**src/rtl/fetch_ctrl_if.sv**
```systemverilog
// ---------------------------------------------------------------------------
// fetch_ctrl_if
//   Bundles every non-clock, non-reset signal of the instruction-fetch
//   sequencer. This covers the run control, the instruction-ROM port, the
//   branch redirect request and the {pc, instr} valid/ready channel
//   towards decode.
//
//   Signals (direction as seen by the fetch sequencer, modport master):
//     start        in   1-cycle pulse, IDLE -> RUN
//     imem_addr    out  ROM word address (pc[ADDR_W+1:2])
//     imem_q       in   ROM data, combinational from imem_addr
//     redir_valid  in   branch redirect request
//     redir_pc     in   redirect target; bits [1:0] ignored
//     out_valid    out  FIFO head is valid
//     out_ready    in   decode accepts the head this cycle
//     out_instr    out  head instruction
//     out_pc       out  head PC
//     halted       out  sequencer is in HALT
//     busy         out  sequencer is in RUN
//   The slave modport is the mirror image, used by the ROM/decode side.
// ---------------------------------------------------------------------------
interface fetch_ctrl_if #(
    parameter int N      = 64,
    parameter int ISIZE  = 32,
    parameter int ADDR_W = 6
);
    logic              start;
    logic [ADDR_W-1:0] imem_addr;
    logic [ISIZE-1:0]  imem_q;
    logic              redir_valid;
    logic [N-1:0]      redir_pc;
    logic              out_valid;
    logic              out_ready;
    logic [ISIZE-1:0]  out_instr;
    logic [N-1:0]      out_pc;
    logic              halted;
    logic              busy;

    modport master (
        input  start, imem_q, redir_valid, redir_pc, out_ready,
        output imem_addr, out_valid, out_instr, out_pc, halted, busy
    );

    modport slave (
        output start, imem_q, redir_valid, redir_pc, out_ready,
        input  imem_addr, out_valid, out_instr, out_pc, halted, busy
    );
endinterface

```
**src/rtl/fetch_ctrl.sv**
```systemverilog
// ---------------------------------------------------------------------------
// fetch_ctrl
//   Instruction-fetch sequencer for the single-cycle LEGv8 core. It owns the
//   program counter and drives the word address of a combinational
//   instruction ROM. It also buffers fetched {pc, instr} pairs in a small
//   FIFO towards decode. Branch redirects flush the FIFO and reload the PC.
//   Fetching stops at the end-of-program marker, which is an all-zero word.
//
//   Ports:
//     clk    rising-edge clock
//     reset  asynchronous, active-high reset
//     bus    fetch_ctrl_if.master (ROM port, redirect, decode channel,
//            start/halted/busy)
//
//   Parameters:
//     N         PC width in bits
//     ISIZE     instruction width (equal to the ROM word width)
//     ADDR_W    ROM word-address width
//     DEPTH     fetch FIFO entries (>= 1)
//     RESET_PC  PC value loaded on reset
// ---------------------------------------------------------------------------
module fetch_ctrl #(
    parameter int           N        = 64,
    parameter int           ISIZE    = 32,
    parameter int           ADDR_W   = 6,
    parameter int           DEPTH    = 2,
    parameter logic [N-1:0] RESET_PC = '0
) (
    input  logic          clk,
    input  logic          reset,
    fetch_ctrl_if.master  bus
);

    localparam int PTR_W = (DEPTH > 1) ? $clog2(DEPTH) : 1;
    localparam int CNT_W = $clog2(DEPTH + 1);

    typedef enum logic [1:0] {
        S_IDLE = 2'd0,
        S_RUN  = 2'd1,
        S_HALT = 2'd2
    } state_e;

    typedef struct packed {
        logic [N-1:0]     pc;
        logic [ISIZE-1:0] instr;
    } entry_t;

    // ------------------------------------------------------------------
    // State
    // ------------------------------------------------------------------
    state_e            state_q,  state_d;
    logic [N-1:0]      pc_q,     pc_d;
    logic [PTR_W-1:0]  rd_ptr_q, rd_ptr_d;
    logic [PTR_W-1:0]  wr_ptr_q, wr_ptr_d;
    logic [CNT_W-1:0]  count_q,  count_d;
    logic              halted_q, halted_d;
    logic              busy_q,   busy_d;

    entry_t            fifo_mem [DEPTH];

    logic              out_valid;
    logic              push;
    logic              pop;
    logic              push_ok;

    // The two low bits of the redirect target are forced to zero and
    // never read.
    logic [1:0]        unused_redir_lsb;
    assign unused_redir_lsb = bus.redir_pc[1:0];

    // Circular pointer advance that also works for non-power-of-two depths.
    function automatic logic [PTR_W-1:0] ptr_inc(input logic [PTR_W-1:0] p);
        return (p == PTR_W'(DEPTH - 1)) ? '0 : p + PTR_W'(1);
    endfunction

    // ------------------------------------------------------------------
    // Next-state logic
    // ------------------------------------------------------------------
    assign out_valid = (count_q != '0);

    always_comb begin
        // NOTE: every signal gets a default first, so no path leaves one unassigned (no latches).
        state_d  = state_q;
        pc_d     = pc_q;
        rd_ptr_d = rd_ptr_q;
        wr_ptr_d = wr_ptr_q;
        count_d  = count_q;
        push_ok  = 1'b0;
        push     = 1'b0;
        pop      = 1'b0;

        if (bus.redir_valid) begin
            // A redirect beats everything. It flushes the FIFO, reloads the
            // word-aligned target and blocks this cycle's push and pop.
            pc_d     = {bus.redir_pc[N-1:2], 2'b00};
            rd_ptr_d = '0;
            wr_ptr_d = '0;
            count_d  = '0;
            unique case (state_q)
                S_IDLE:  if (bus.start) state_d = S_RUN;
                S_HALT:  state_d = S_RUN;
                default: state_d = state_q;
            endcase
        end else begin
            pop = out_valid & bus.out_ready;

            if (state_q == S_IDLE && bus.start) begin
                state_d = S_RUN;
            end

            // A slot is free if the FIFO is not full, or if the head
            // leaves in the same cycle.
            push_ok = (state_q == S_RUN) && ((count_q < CNT_W'(DEPTH)) || pop);

            if (push_ok) begin
                if (bus.imem_q == '0) begin
                    // End-of-program marker. It is not queued, and the PC
                    // stays on it.
                    state_d = S_HALT;
                end else begin
                    push = 1'b1;
                    pc_d = pc_q + N'(4);
                end
            end

            if (push) wr_ptr_d = ptr_inc(wr_ptr_q);
            if (pop)  rd_ptr_d = ptr_inc(rd_ptr_q);

            unique case ({push, pop})
                2'b10:   count_d = count_q + CNT_W'(1);
                2'b01:   count_d = count_q - CNT_W'(1);
                default: count_d = count_q;
            endcase
        end
    end

    // Status outputs are registered. They follow the state that the next
    // edge will enter.
    always_comb begin
        busy_d   = (state_d == S_RUN);
        halted_d = (state_d == S_HALT);
    end

    // ------------------------------------------------------------------
    // Sequencer and FIFO control registers
    // ------------------------------------------------------------------
    // NOTE: sequential state uses non-blocking assignments so every flop samples pre-edge values.
    always_ff @(posedge clk or posedge reset) begin
        if (reset) begin
            state_q  <= S_IDLE;
            pc_q     <= RESET_PC;
            rd_ptr_q <= '0;
            wr_ptr_q <= '0;
            count_q  <= '0;
            halted_q <= 1'b0;
            busy_q   <= 1'b0;
        end else begin
            state_q  <= state_d;
            pc_q     <= pc_d;
            rd_ptr_q <= rd_ptr_d;
            wr_ptr_q <= wr_ptr_d;
            count_q  <= count_d;
            halted_q <= halted_d;
            busy_q   <= busy_d;
        end
    end

    // ------------------------------------------------------------------
    // FIFO storage
    // ------------------------------------------------------------------
    // NOTE: the storage array is not reset. An empty count makes its contents irrelevant.
    always_ff @(posedge clk) begin
        if (push) begin
            fifo_mem[wr_ptr_q] <= '{pc: pc_q, instr: bus.imem_q};
        end
    end

    // ------------------------------------------------------------------
    // Outputs
    // ------------------------------------------------------------------
    assign bus.imem_addr = pc_q[ADDR_W+1:2];
    assign bus.out_valid = out_valid;

    // The head is forced to zero while the FIFO is empty. This keeps the
    // reset and flush values clean without resetting the storage.
    assign bus.out_instr = out_valid ? fifo_mem[rd_ptr_q].instr : '0;
    assign bus.out_pc    = out_valid ? fifo_mem[rd_ptr_q].pc    : '0;
    assign bus.halted    = halted_q;
    assign bus.busy      = busy_q;

endmodule

```
**src/flat_wrapper.sv**
```systemverilog
// flat-port wrapper written by rule: the top's interface ports become plain ports
module fetch_ctrl_flat 
#(
    parameter int           N        = 64,
    parameter int           ISIZE    = 32,
    parameter int           ADDR_W   = 6,
    parameter int           DEPTH    = 2,
    parameter logic [N-1:0] RESET_PC = '0
)
  (clk, reset, bus_start, bus_imem_q, bus_redir_valid, bus_redir_pc, bus_out_ready, bus_imem_addr, bus_out_valid, bus_out_instr, bus_out_pc, bus_halted, bus_busy);
  fetch_ctrl_if #(.N(N), .ISIZE(ISIZE), .ADDR_W(ADDR_W)) bus_i ();
  input  logic clk;
  input  logic reset;
  input wire logic [$bits(bus_i.start)-1:0] bus_start;
  input wire logic [$bits(bus_i.imem_q)-1:0] bus_imem_q;
  input wire logic [$bits(bus_i.redir_valid)-1:0] bus_redir_valid;
  input wire logic [$bits(bus_i.redir_pc)-1:0] bus_redir_pc;
  input wire logic [$bits(bus_i.out_ready)-1:0] bus_out_ready;
  output wire logic [$bits(bus_i.imem_addr)-1:0] bus_imem_addr;
  output wire logic [$bits(bus_i.out_valid)-1:0] bus_out_valid;
  output wire logic [$bits(bus_i.out_instr)-1:0] bus_out_instr;
  output wire logic [$bits(bus_i.out_pc)-1:0] bus_out_pc;
  output wire logic [$bits(bus_i.halted)-1:0] bus_halted;
  output wire logic [$bits(bus_i.busy)-1:0] bus_busy;
  assign bus_i.start = bus_start;
  assign bus_i.imem_q = bus_imem_q;
  assign bus_i.redir_valid = bus_redir_valid;
  assign bus_i.redir_pc = bus_redir_pc;
  assign bus_i.out_ready = bus_out_ready;
  assign bus_imem_addr = bus_i.imem_addr;
  assign bus_out_valid = bus_i.out_valid;
  assign bus_out_instr = bus_i.out_instr;
  assign bus_out_pc = bus_i.out_pc;
  assign bus_halted = bus_i.halted;
  assign bus_busy = bus_i.busy;
  fetch_ctrl #(.N(N), .ISIZE(ISIZE), .ADDR_W(ADDR_W), .DEPTH(DEPTH), .RESET_PC(RESET_PC)) u_core (.clk(clk), .reset(reset), .bus(bus_i));
endmodule
```
**config.mk**
```make
export PLATFORM = ihp-sg13g2
export DESIGN_NAME = fetch_ctrl_flat
export DESIGN_NICKNAME = d
export VERILOG_FILES = /design/src/rtl/fetch_ctrl_if.sv /design/src/rtl/fetch_ctrl.sv /design/src/flat_wrapper.sv
export SDC_FILE = /design/constraint.sdc
export NUM_CORES = 1
export LEC_CHECK = 0
export BUFFER_PORTS_ARGS = -buffer_cell sg13g2_buf_2
export CORE_MARGIN = 20
export CORE_UTILIZATION = 55
export DETAILED_ROUTE_END_ITERATION = 10
export GPL_TIMING_DRIVEN = 0
export PLACE_DENSITY_LB_ADDON = 0.25
export SETUP_SLACK_MARGIN = 0.15
export SLEW_MARGIN = 15
export SYNTH_ARGS = -nofsm -noshare
export SYNTH_HDL_FRONTEND = slang
export SYNTH_SLANG_ARGS = --single-unit
```
**constraint.sdc**
```tcl
create_clock -name clk -period 3.33 [get_ports clk]
set_input_delay 0.666 -clock clk [delete_from_list [all_inputs] [get_ports clk]]
set_output_delay 0.666 -clock clk [all_outputs]
set_load 0.02 [all_outputs]
```
==> results.yml, run 1 <==
critical_path:
  critPathMaxFanout: 8
  worstSetupPathType: "reg2out"
  crit_path_end_kind: "primary output"
  worstPathRequired_ns: 2.66
  worstSetupStartpointType: "register"
  worstPathArrival_ns: 2.14
  regToRegSetupSlack_ns: 1.04
timing:
  fanout_violations: 0
  finalCriticalPeriod_ns: 2.80
  grt_setup_unrepaired: "no"
  worst_clock_skew_ns: 0.00737
  max_freq_mhz: 357
  final_critical_path_setup_slack_ns: 0.525
  setup_tns_ns: 0
  maxSlewViolCount: 0
  timing_hold_violations_final: 0
  report.final.setup_viol: 0
  period_share_pct: 84.2
  worst_slew_pin_slew_ns: 0.463
  worst_case_headroom_to_the_max_slew_limit_pct: 81.5
logic_synthesis:
  count_of_warnings_emitted_by_yosys: 1
  netlist_instances: 1242
  number_of_distinct_library_cells_after_synthesis: 32
  syn-cell-area_um2: 23600
  yosys_register_bits: 258
  post_synth.cell_area_avg_um2: 19.0
  synth_seq_area_share_pct: 53.5
detailed_routing:
  metal3_wirelength_um: 24500
  dr.pass1.iters: 5
  drc: 0
  route.detailed.vias_per_inst: 5.83
  drtIter0Drc: 502
  via_count: 10300
  postRouteWirelength_um: 53400
  ant_nets: 0
  routedLengthmetal2_um: 27400
  metal4WireLength_um: 1570
  detail_route.wl_per_cell_um: 30.2
floorplan:
  chip_width_um: 247
  tapcell.inserted: 0
  ios: 206
  die_h_um: 247
  initial_core_util_pct: 55.9
  fp.dieArea_um2: 61100
  core.rowCount: 54
  design.core.area_um2: 42200
clock_tree:
  cts_tree: "built"
  postCtsSetupBuffers: 0
  cts-resized-gates: 0
  clock_latency_ns: 0.31
  cts_num_sinks: 258
  cts_max_path_buffers: 3
  post_cts_hold_buffer_count: 0
  cts_buffers: 42
  clock_tree.htree_level_count: 3
  clk_root_buffer_cell: "buf_8"
  clkTransAtPathRegs_ns: 0.02
final_layout:
  fillers: 1917
  area.growth.synth_to_final_pct: 24.9
  final_net_count: 1861
  layout_common_cells: "dfrbpq_1, buf_2, mux2_1"
  share_of_final_layout_standard_cells_stronger_than_drive_strength_1_pct: 17.8
  num_antenna_cells: 0
  postLayoutCoreUtil_pct: 69.8
  final_common_cell: "dfrbpq_1"
global_route:
  antenna_found_initial: 0
  via_count_of_the_first_global_routing_pass: 10900
  grt_pass1_wl_um: 80000
  gr_overflow_total: 0
  grtUsageTotal_pct: 11.4
  grt_max_degree: 9
placed_design:
  hpwl_um: 41800
  finalWeightedCongestion: 0.534
  placement.io_buffers: 200
  pre_cts_ws_ns: 0.246
power_and_ir_drop:
  report.power.total_uw: 9940
  vdd_drop_max_mv: 5.33
  cellLeakagePower_uw: 1.01
  power.density_nw_per_um2: 337
flow_run:
  drv.max_cap_violation_count: 0
min_path:
  hold_class: "reg2reg"
run_status:
  outcome: "finished clean"
[stage by stage]
step                      std cells  hold slack, ns  area, um2
after CTS                      1766           0.317      29500
after global routing           1766           0.325      29500
after detailed placement       1716           0.310      27400
final                          1766           0.315      29500
after floorplan                1430           0.299      25000
after global placement         1630           0.308      26800
[worst max-delay path: stages (launching register included)]
cell,delay [ns]
dfrbpq_1,0.17
buf_1,0.12
buf_1,0.26
buf_1,0.19
buf_1,0.32
buf_1,0.21
buf_1,0.22
nand2_1,0.10
a21oi_1,0.10
buf_2,0.13
[cell families after synthesis]
logic type / synth area share (%)
simple gates: 16.7
flops: 53.5
mux: 15.6
compound gates: 5.85
buf+inv: 5.01
xor+xnor: 3.26
other cells: 0.0615
[flip-flops by register name, indices dropped and copies added, names as in the netlist]
name,cells
u_core.state_q,2
u_core.bus.halted,1
u_core.fifo_mem,188
u_core.pc_q,62
u_core.count_q,2
u_core.bus.busy,1
u_core.wr_ptr_q,1
u_core.rd_ptr_q,1
[cell type report]
cell class	count	area, um2	share of cell area (%)
multi-input cells	838	9770	33.1
inverters	22	120	0.406
tie cells	190	1380	4.68
clock buffers	50	2070	7.03
repair buffers	286	2440	8.27
flip-flops and latches	258	12600	42.9
plain buffers	122	1060	3.61
[metal layers]
layer / track usage, % / vias up
Metal1: - / 5298
Metal2: 27.4 / 4766
Metal3: 18.8 / 234
Metal4: 0.157 / 2
Metal5: 0 / -
[where the power goes]
part	switching [uW]	total [uW]	internal, uW
Combinational	821	1620	802
Clock	953	2930	1980
Sequential	270	5380	5110
Total	2040	9940	7890
[synth_stat cells]
cell	n	area (um2)
dfrbpq_1	258	12600
and3_1	4	50.8
or4_1	4	58.1
nor2b_1	7	63.5
xor2_1	10	145
nand2b_1	100	907
xnor2_1	43	624
buf_8	2	47.2
nand3_1	25	227
nor2_2	1	10.9
and2_1	2	18.1
mux2_1	201	3650
nand3b_1	5	63.5
tiehi	1	7.26
nor3_1	26	236
nand2_1	173	1260
buf_1	79	573
nor4_2	11	240
buf_2	28	254
a22oi_1	6	65.1
tielo	1	7.26
nor4_1	25	272
mux2_2	2	39.9
nor3_2	7	114
nand4_1	17	185
or2_1	2	18.1
a21oi_1	98	889
o21ai_1	47	426
nor2_1	15	109
and4_1	7	102
buf_4	13	189
inv_1	22	120
[worst paths after layout]
path | from | end | cells after the start
max in group asynchronous | reset | u_core.pc_q[24] | 5
hold / removal | u_core.fifo_mem[1][48] | u_core.fifo_mem[1][48] | 1
min in group asynchronous | reset | u_core.pc_q[38] | 3
hold reg to reg | u_core.fifo_mem[1][48] | u_core.fifo_mem[1][48] | 1
setup reg to reg | u_core.state_q[0] | u_core.fifo_mem[1][75] | 11
setup / recovery | u_core.rd_ptr_q | bus_out_instr[9] | 9
(Power assumes the default switching activity.)
==> run 2, diff against run 1 <==
==> constraint.sdc (replaced) <==
create_clock -name clk -period 2.95 [get_ports clk]
set_input_delay 0.59 -clock clk [delete_from_list [all_inputs] [get_ports clk]]
set_output_delay 0.59 -clock clk [all_outputs]
set_load 0.02 [all_outputs]
==> results.yml, run 2 (synthesis results as in run 1) <==
global_route:
  gr_overflow_total: 0
  via_count_of_the_first_global_routing_pass: 10900
  grtUsageTotal_pct: 11.4
  grt_max_degree: 9
  grt_pass1_wl_um: 80000
  antenna_found_initial: 0
critical_path:
  rr_endpoint: "u_core.fifo_mem[1][75]"
  launching_point_of_the_worst_reg2reg_path: "u_core.state_q[0]"
  worstSetupPathType: "reg2out"
  worstPathRequired_ns: 2.36
  regToRegSetupSlack_ns: 0.82
  crit_path_end_kind: "primary output"
  worstSetupStartpointType: "register"
  critPathMaxFanout: 8
  worstPathArrival_ns: 2.00
  ff2ff_path_depth: 11
  startpoint: "u_core.rd_ptr_q"
  critical_path.endpoint: "bus_out_instr[9]"
placed_design:
  hpwl_um: 41800
  finalWeightedCongestion: 0.534
  dpl.cell_count: 1716
  placement.io_buffers: 200
clock_tree:
  cts_max_path_buffers: 3
  clkTransAtPathRegs_ns: 0.02
  cts_buffers: 42
  clk_root_buffer_cell: "buf_8"
  clock_latency_ns: 0.31
  cts_num_sinks: 258
  cts_tree: "built"
  clock_tree.htree_level_count: 3
timing:
  worst_clock_skew_ns: 0.00723
  worst_slew_pin_slew_ns: 0.468
  report.final.setup_viol: 0
  period_share_pct: 87.8
  finalCriticalPeriod_ns: 2.59
  max_freq_mhz: 386
  fanout_violations: 0
  worst_case_headroom_to_the_max_slew_limit_pct: 81.3
  setup_tns_ns: 0
  maxSlewViolCount: 0
  grt_setup_unrepaired: "no"
  timing_hold_violations_final: 0
final_layout:
  fillers: 1917
  num_antenna_cells: 0
  area.growth.synth_to_final_pct: 24.9
  postLayoutCoreUtil_pct: 69.8
  registers.top_by_ff_count: "u_core.fifo_mem"
  layout_common_cells: "dfrbpq_1, buf_2, mux2_1"
  largest_reg_flops: 188
  largest_registers: "u_core.fifo_mem x188, u_core.pc_q x62"
  share_of_final_layout_standard_cells_stronger_than_drive_strength_1_pct: 17.9
  final_common_cell: "dfrbpq_1"
  final_standard_cell_count_with_taps_included_and_fillers_excluded: 1766
  final_net_count: 1861
power_and_ir_drop:
  cellLeakagePower_uw: 1.01
  power.density_nw_per_um2: 381
  vdd_drop_max_mv: 6.00
min_path:
  hold_class: "reg2reg"
  hold_path_start: "u_core.fifo_mem[1][48]"
floorplan:
  tapcell.inserted: 0
  ios: 206
  design.core.area_um2: 42200
  initial_core_util_pct: 55.9
  fp.dieArea_um2: 61100
  core.rowCount: 54
  chip_width_um: 247
  die_h_um: 247
detailed_routing:
  drtIter0Drc: 518
  postRouteWirelength_um: 53300
  route.detailed.vias_per_inst: 5.84
  metal4WireLength_um: 1590
  detail_route.wl_per_cell_um: 30.2
  metal3_wirelength_um: 24500
  via_count: 10300
  dr.pass1.iters: 5
  drc: 0
  ant_nets: 0
  routedLengthmetal2_um: 27300
run_status:
  outcome: "finished clean"
flow_run:
  drv.max_cap_violation_count: 0
==> run 2: how the worst min path moves through the flow <==
stage	endpoint	slack, ns	depth (start not counted)
2_1_floorplan	u_core.fifo_mem[1][0]	0.30	1
3_3_place_gp	u_core.fifo_mem[1][40]	0.31	1
3_5_place_dp	u_core.fifo_mem[1][23]	0.31	1
4_1_cts	u_core.fifo_mem[0][40]	0.32	1
5_1_grt	u_core.fifo_mem[0][39]	0.32	1
6_report	u_core.fifo_mem[1][48]	0.32	1
==> run 2: what timing repair did <==
action	in CTS	in global routing
endpoints found under the setup margin	1	48
hold buffers	0	0
resized for setup	1	1
setup buffers	0	0
==> run 2: critical path, stage by stage, from the launching register on <==
cell,delay [ns]
dfrbpq_1,0.17
buf_1,0.12
buf_1,0.26
buf_1,0.20
buf_2,0.22
buf_1,0.18
buf_1,0.21
nand2_1,0.10
a21oi_1,0.10
buf_2,0.13
==> run 2: per-stage QoR <==
step                      total power [uW]  hold WS, ns  setup slack (ns)  area, um2
after floorplan                       7230        0.299             0.931      25000
after global placement                7800        0.308             0.325      26800
after detailed placement              7930        0.310           -0.0578      27400
after CTS                            11200        0.317             0.265      29500
after global routing                 11600        0.325             0.156      29500
final                                11200        0.315             0.360      29500
==> run 2: cell type report <==
cell class              instances  area, um2  share of cell area [%]
flip-flops and latches        258      12600                    42.9
multi-input cells             838       9770                    33.1
repair buffers                286       2440                    8.28
clock buffers                  50       2070                    7.03
tie cells                     190       1380                    4.68
plain buffers                 122       1060                    3.61
inverters                      22        120                   0.406
==> run 2: report_power, final <==
part | switching [uW] | total (uW) | internal [uW]
clock network | 1080 | 3310 | 2230
registers | 304 | 6080 | 5770
logic | 927 | 1830 | 905
==> run 2: routing by layer <==
metal,GRT usage (%),share of wire (%)
Metal2,27.4,51
Metal3,18.8,46
Metal4,0.157,3.0
Metal5,0,0.0019
==> run 3, diff against run 2 <==
--- a/config.mk
+++ b/config.mk
@@ -11,6 +11,7 @@
 export DETAILED_ROUTE_END_ITERATION = 10
 export GPL_TIMING_DRIVEN = 0
 export PLACE_DENSITY_LB_ADDON = 0.25
+export REMOVE_ABC_BUFFERS = 1
 export SETUP_SLACK_MARGIN = 0.15
 export SLEW_MARGIN = 15
 export SYNTH_ARGS = -nofsm -noshare
==> results.yml, run 3 (synthesis results as in run 1) <==
run_status:
  outcome: "finished clean"
global_route:
  gr_overflow_total: 0
  metal3_usage_pct: 17.6
  globalRoute.busiestLayer: "Metal2"
  grtUsageTotal_pct: 10.7
  antenna_found_initial: 0
  grt_pass1_wl_um: 76200
  grt.metal2_usage_pct: 26.2
  use_metal4_pct: 0.0143
  grt_max_degree: 9
  via_count_of_the_first_global_routing_pass: 10400
timing:
  maxSlewViolCount: 0
  report.final.setup_viol: 0
  setup_tns_ns: 0
  max_freq_mhz: 388
  grt_setup_unrepaired: "no"
  worst_case_headroom_to_the_max_slew_limit_pct: 74.9
  fanout_violations: 0
  period_share_pct: 87.3
  final_critical_path_setup_slack_ns: 0.374
  timing_hold_violations_final: 0
  worst_slew_pin_slew_ns: 0.631
  worst_clock_skew_ns: 0.00799
  finalCriticalPeriod_ns: 2.58
final_layout:
  final_common_cell: "dfrbpq_1"
  registers.top_by_ff_count: "u_core.fifo_mem"
  share_of_final_layout_standard_cells_stronger_than_drive_strength_1_pct: 16.4
  layout_common_cells: "dfrbpq_1, buf_2, mux2_1"
  layout.cell_area.non_filler_um2: 28800
  fillers: 1981
  area.growth.synth_to_final_pct: 22.1
  final_standard_cell_count_with_taps_included_and_fillers_excluded: 1696
  largest_reg_flops: 188
  final_net_count: 1791
  num_antenna_cells: 0
  largest_registers: "u_core.fifo_mem x188, u_core.pc_q x62"
placed_design:
  dpl.cell_count: 1644
  placement.io_buffers: 201
  hpwl_um: 38900
  dpl_cell_area_um2: 26700
  finalWeightedCongestion: 0.537
  pre_cts_ws_ns: -0.430
floorplan:
  fp.dieArea_um2: 61100
  die_h_um: 247
  design.core.area_um2: 42200
  initial_core_util_pct: 55.9
  core.rowCount: 54
  ios: 206
  tapcell.inserted: 0
  chip_width_um: 247
clock_tree:
  cts_tree: "built"
  clock_tree.htree_level_count: 3
  cts_buffers: 42
  clock_latency_ns: 0.30
  clkTransAtPathRegs_ns: 0.03
  clk_root_buffer_cell: "buf_8"
  cts_num_sinks: 258
  post_cts_hold_buffer_count: 0
  cts_max_path_buffers: 3
power_and_ir_drop:
  cellLeakagePower_uw: 1.03
  vdd_drop_max_mv: 6.61
  report.power.total_uw: 11200
  power.density_nw_per_um2: 387
detailed_routing:
  drtIter0Drc: 380
  postRouteWirelength_um: 50300
  via_count: 9862
  ant_nets: 0
  detail_route.wl_per_cell_um: 29.6
  route.detailed.vias_per_inst: 5.81
  dr.pass1.iters: 5
  drc: 0
critical_path:
  critical-path-top-cell-by-count: "buf_1"
  cp_cell_sequence: "buf_2, buf_1, buf_1, buf_1, inv_1, buf_1, buf_2, and3_1, buf_1, buf_1, buf_1, buf_1, mux2_1"
  crit_path_end_kind: "register"
  worstPathArrival_ns: 2.76
  worstSetupPathType: "in2reg"
  worstPathRequired_ns: 3.13
  crit_slowest_cell: "buf_1"
  worstSetupStartpointType: "input port"
  critPathMaxFanout: 8
  timing.critical_path.slowest_cell_delay_ns: 0.25
min_path:
  hold_class: "reg2reg"
flow_run:
  drv.max_cap_violation_count: 0
[run 3: cell count changes in the layout (fill, tap and decap cells not counted), sizes merged]
cell,delta
buf,-70
[run 3: area by class of cell]
class | instances | area, um2 | share of cell area [%]
Clock buffer | 50 | 2070 | 7.19
Inverter | 22 | 120 | 0.416
Multi-Input combinational cell | 838 | 9780 | 33.9
Sequential cell | 258 | 12600 | 43.9
Tie cell | 190 | 1380 | 4.79
Timing Repair Buffer | 338 | 2830 | 9.81
[run 3: where the power goes]
part           internal, uW  switching, uW  total [uW]
clock                  2230           1080        3320
sequential             5770            335        6110
combinational           864            864        1730
[run 3: what timing repair did]
item	in CTS	in global routing
gates resized for setup	2	3
setup endpoints to repair	80	9
pin swaps	1	0
gates cloned	0	0
setup buffers	2	0
[run 3: critical path, delay by kind of cell]
family                 cells  cell delay, ns
buffers and inverters     11            1.77
AND/OR/NAND/NOR            1            0.16
multiplexers               1            0.22
[run 3: stage by stage]
step / util (%) / hold slack, ns
6_report: 68.2 / 0.316
5_1_grt: 68.2 / 0.323
4_1_cts: 68.2 / 0.317
3_5_place_dp: 63.2 / 0.310
3_3_place_gp: 60.9 / 0.309
2_1_floorplan: - / 0.299
[run 3: routing by layer]
metal | part of all wire, % | wire length (um) | vias to the layer above
Metal5 | 0.048 | 24 | -
Metal4 | 1.9 | 975 | 2
Metal3 | 46 | 23100 | 177
Metal2 | 52 | 26200 | 4524
Metal1 | - | - | 5159
[run 3: path summary, 6_finish.rpt]
kind / from / endpoint / slack [ns] / cells after the start
max: bus_redir_valid / u_core.fifo_mem[1][82] / 0.37 / 13
min: u_core.fifo_mem[1][44] / u_core.fifo_mem[1][44] / 0.32 / 1
max reg2reg: u_core.pc_q[4] / u_core.pc_q[42] / 0.40 / 6
min reg2reg: u_core.fifo_mem[1][44] / u_core.fifo_mem[1][44] / 0.32 / 1
max in group asynchronous: reset / u_core.pc_q[17] / 1.64 / 5
min in group asynchronous: reset / u_core.pc_q[4] / 0.70 / 3
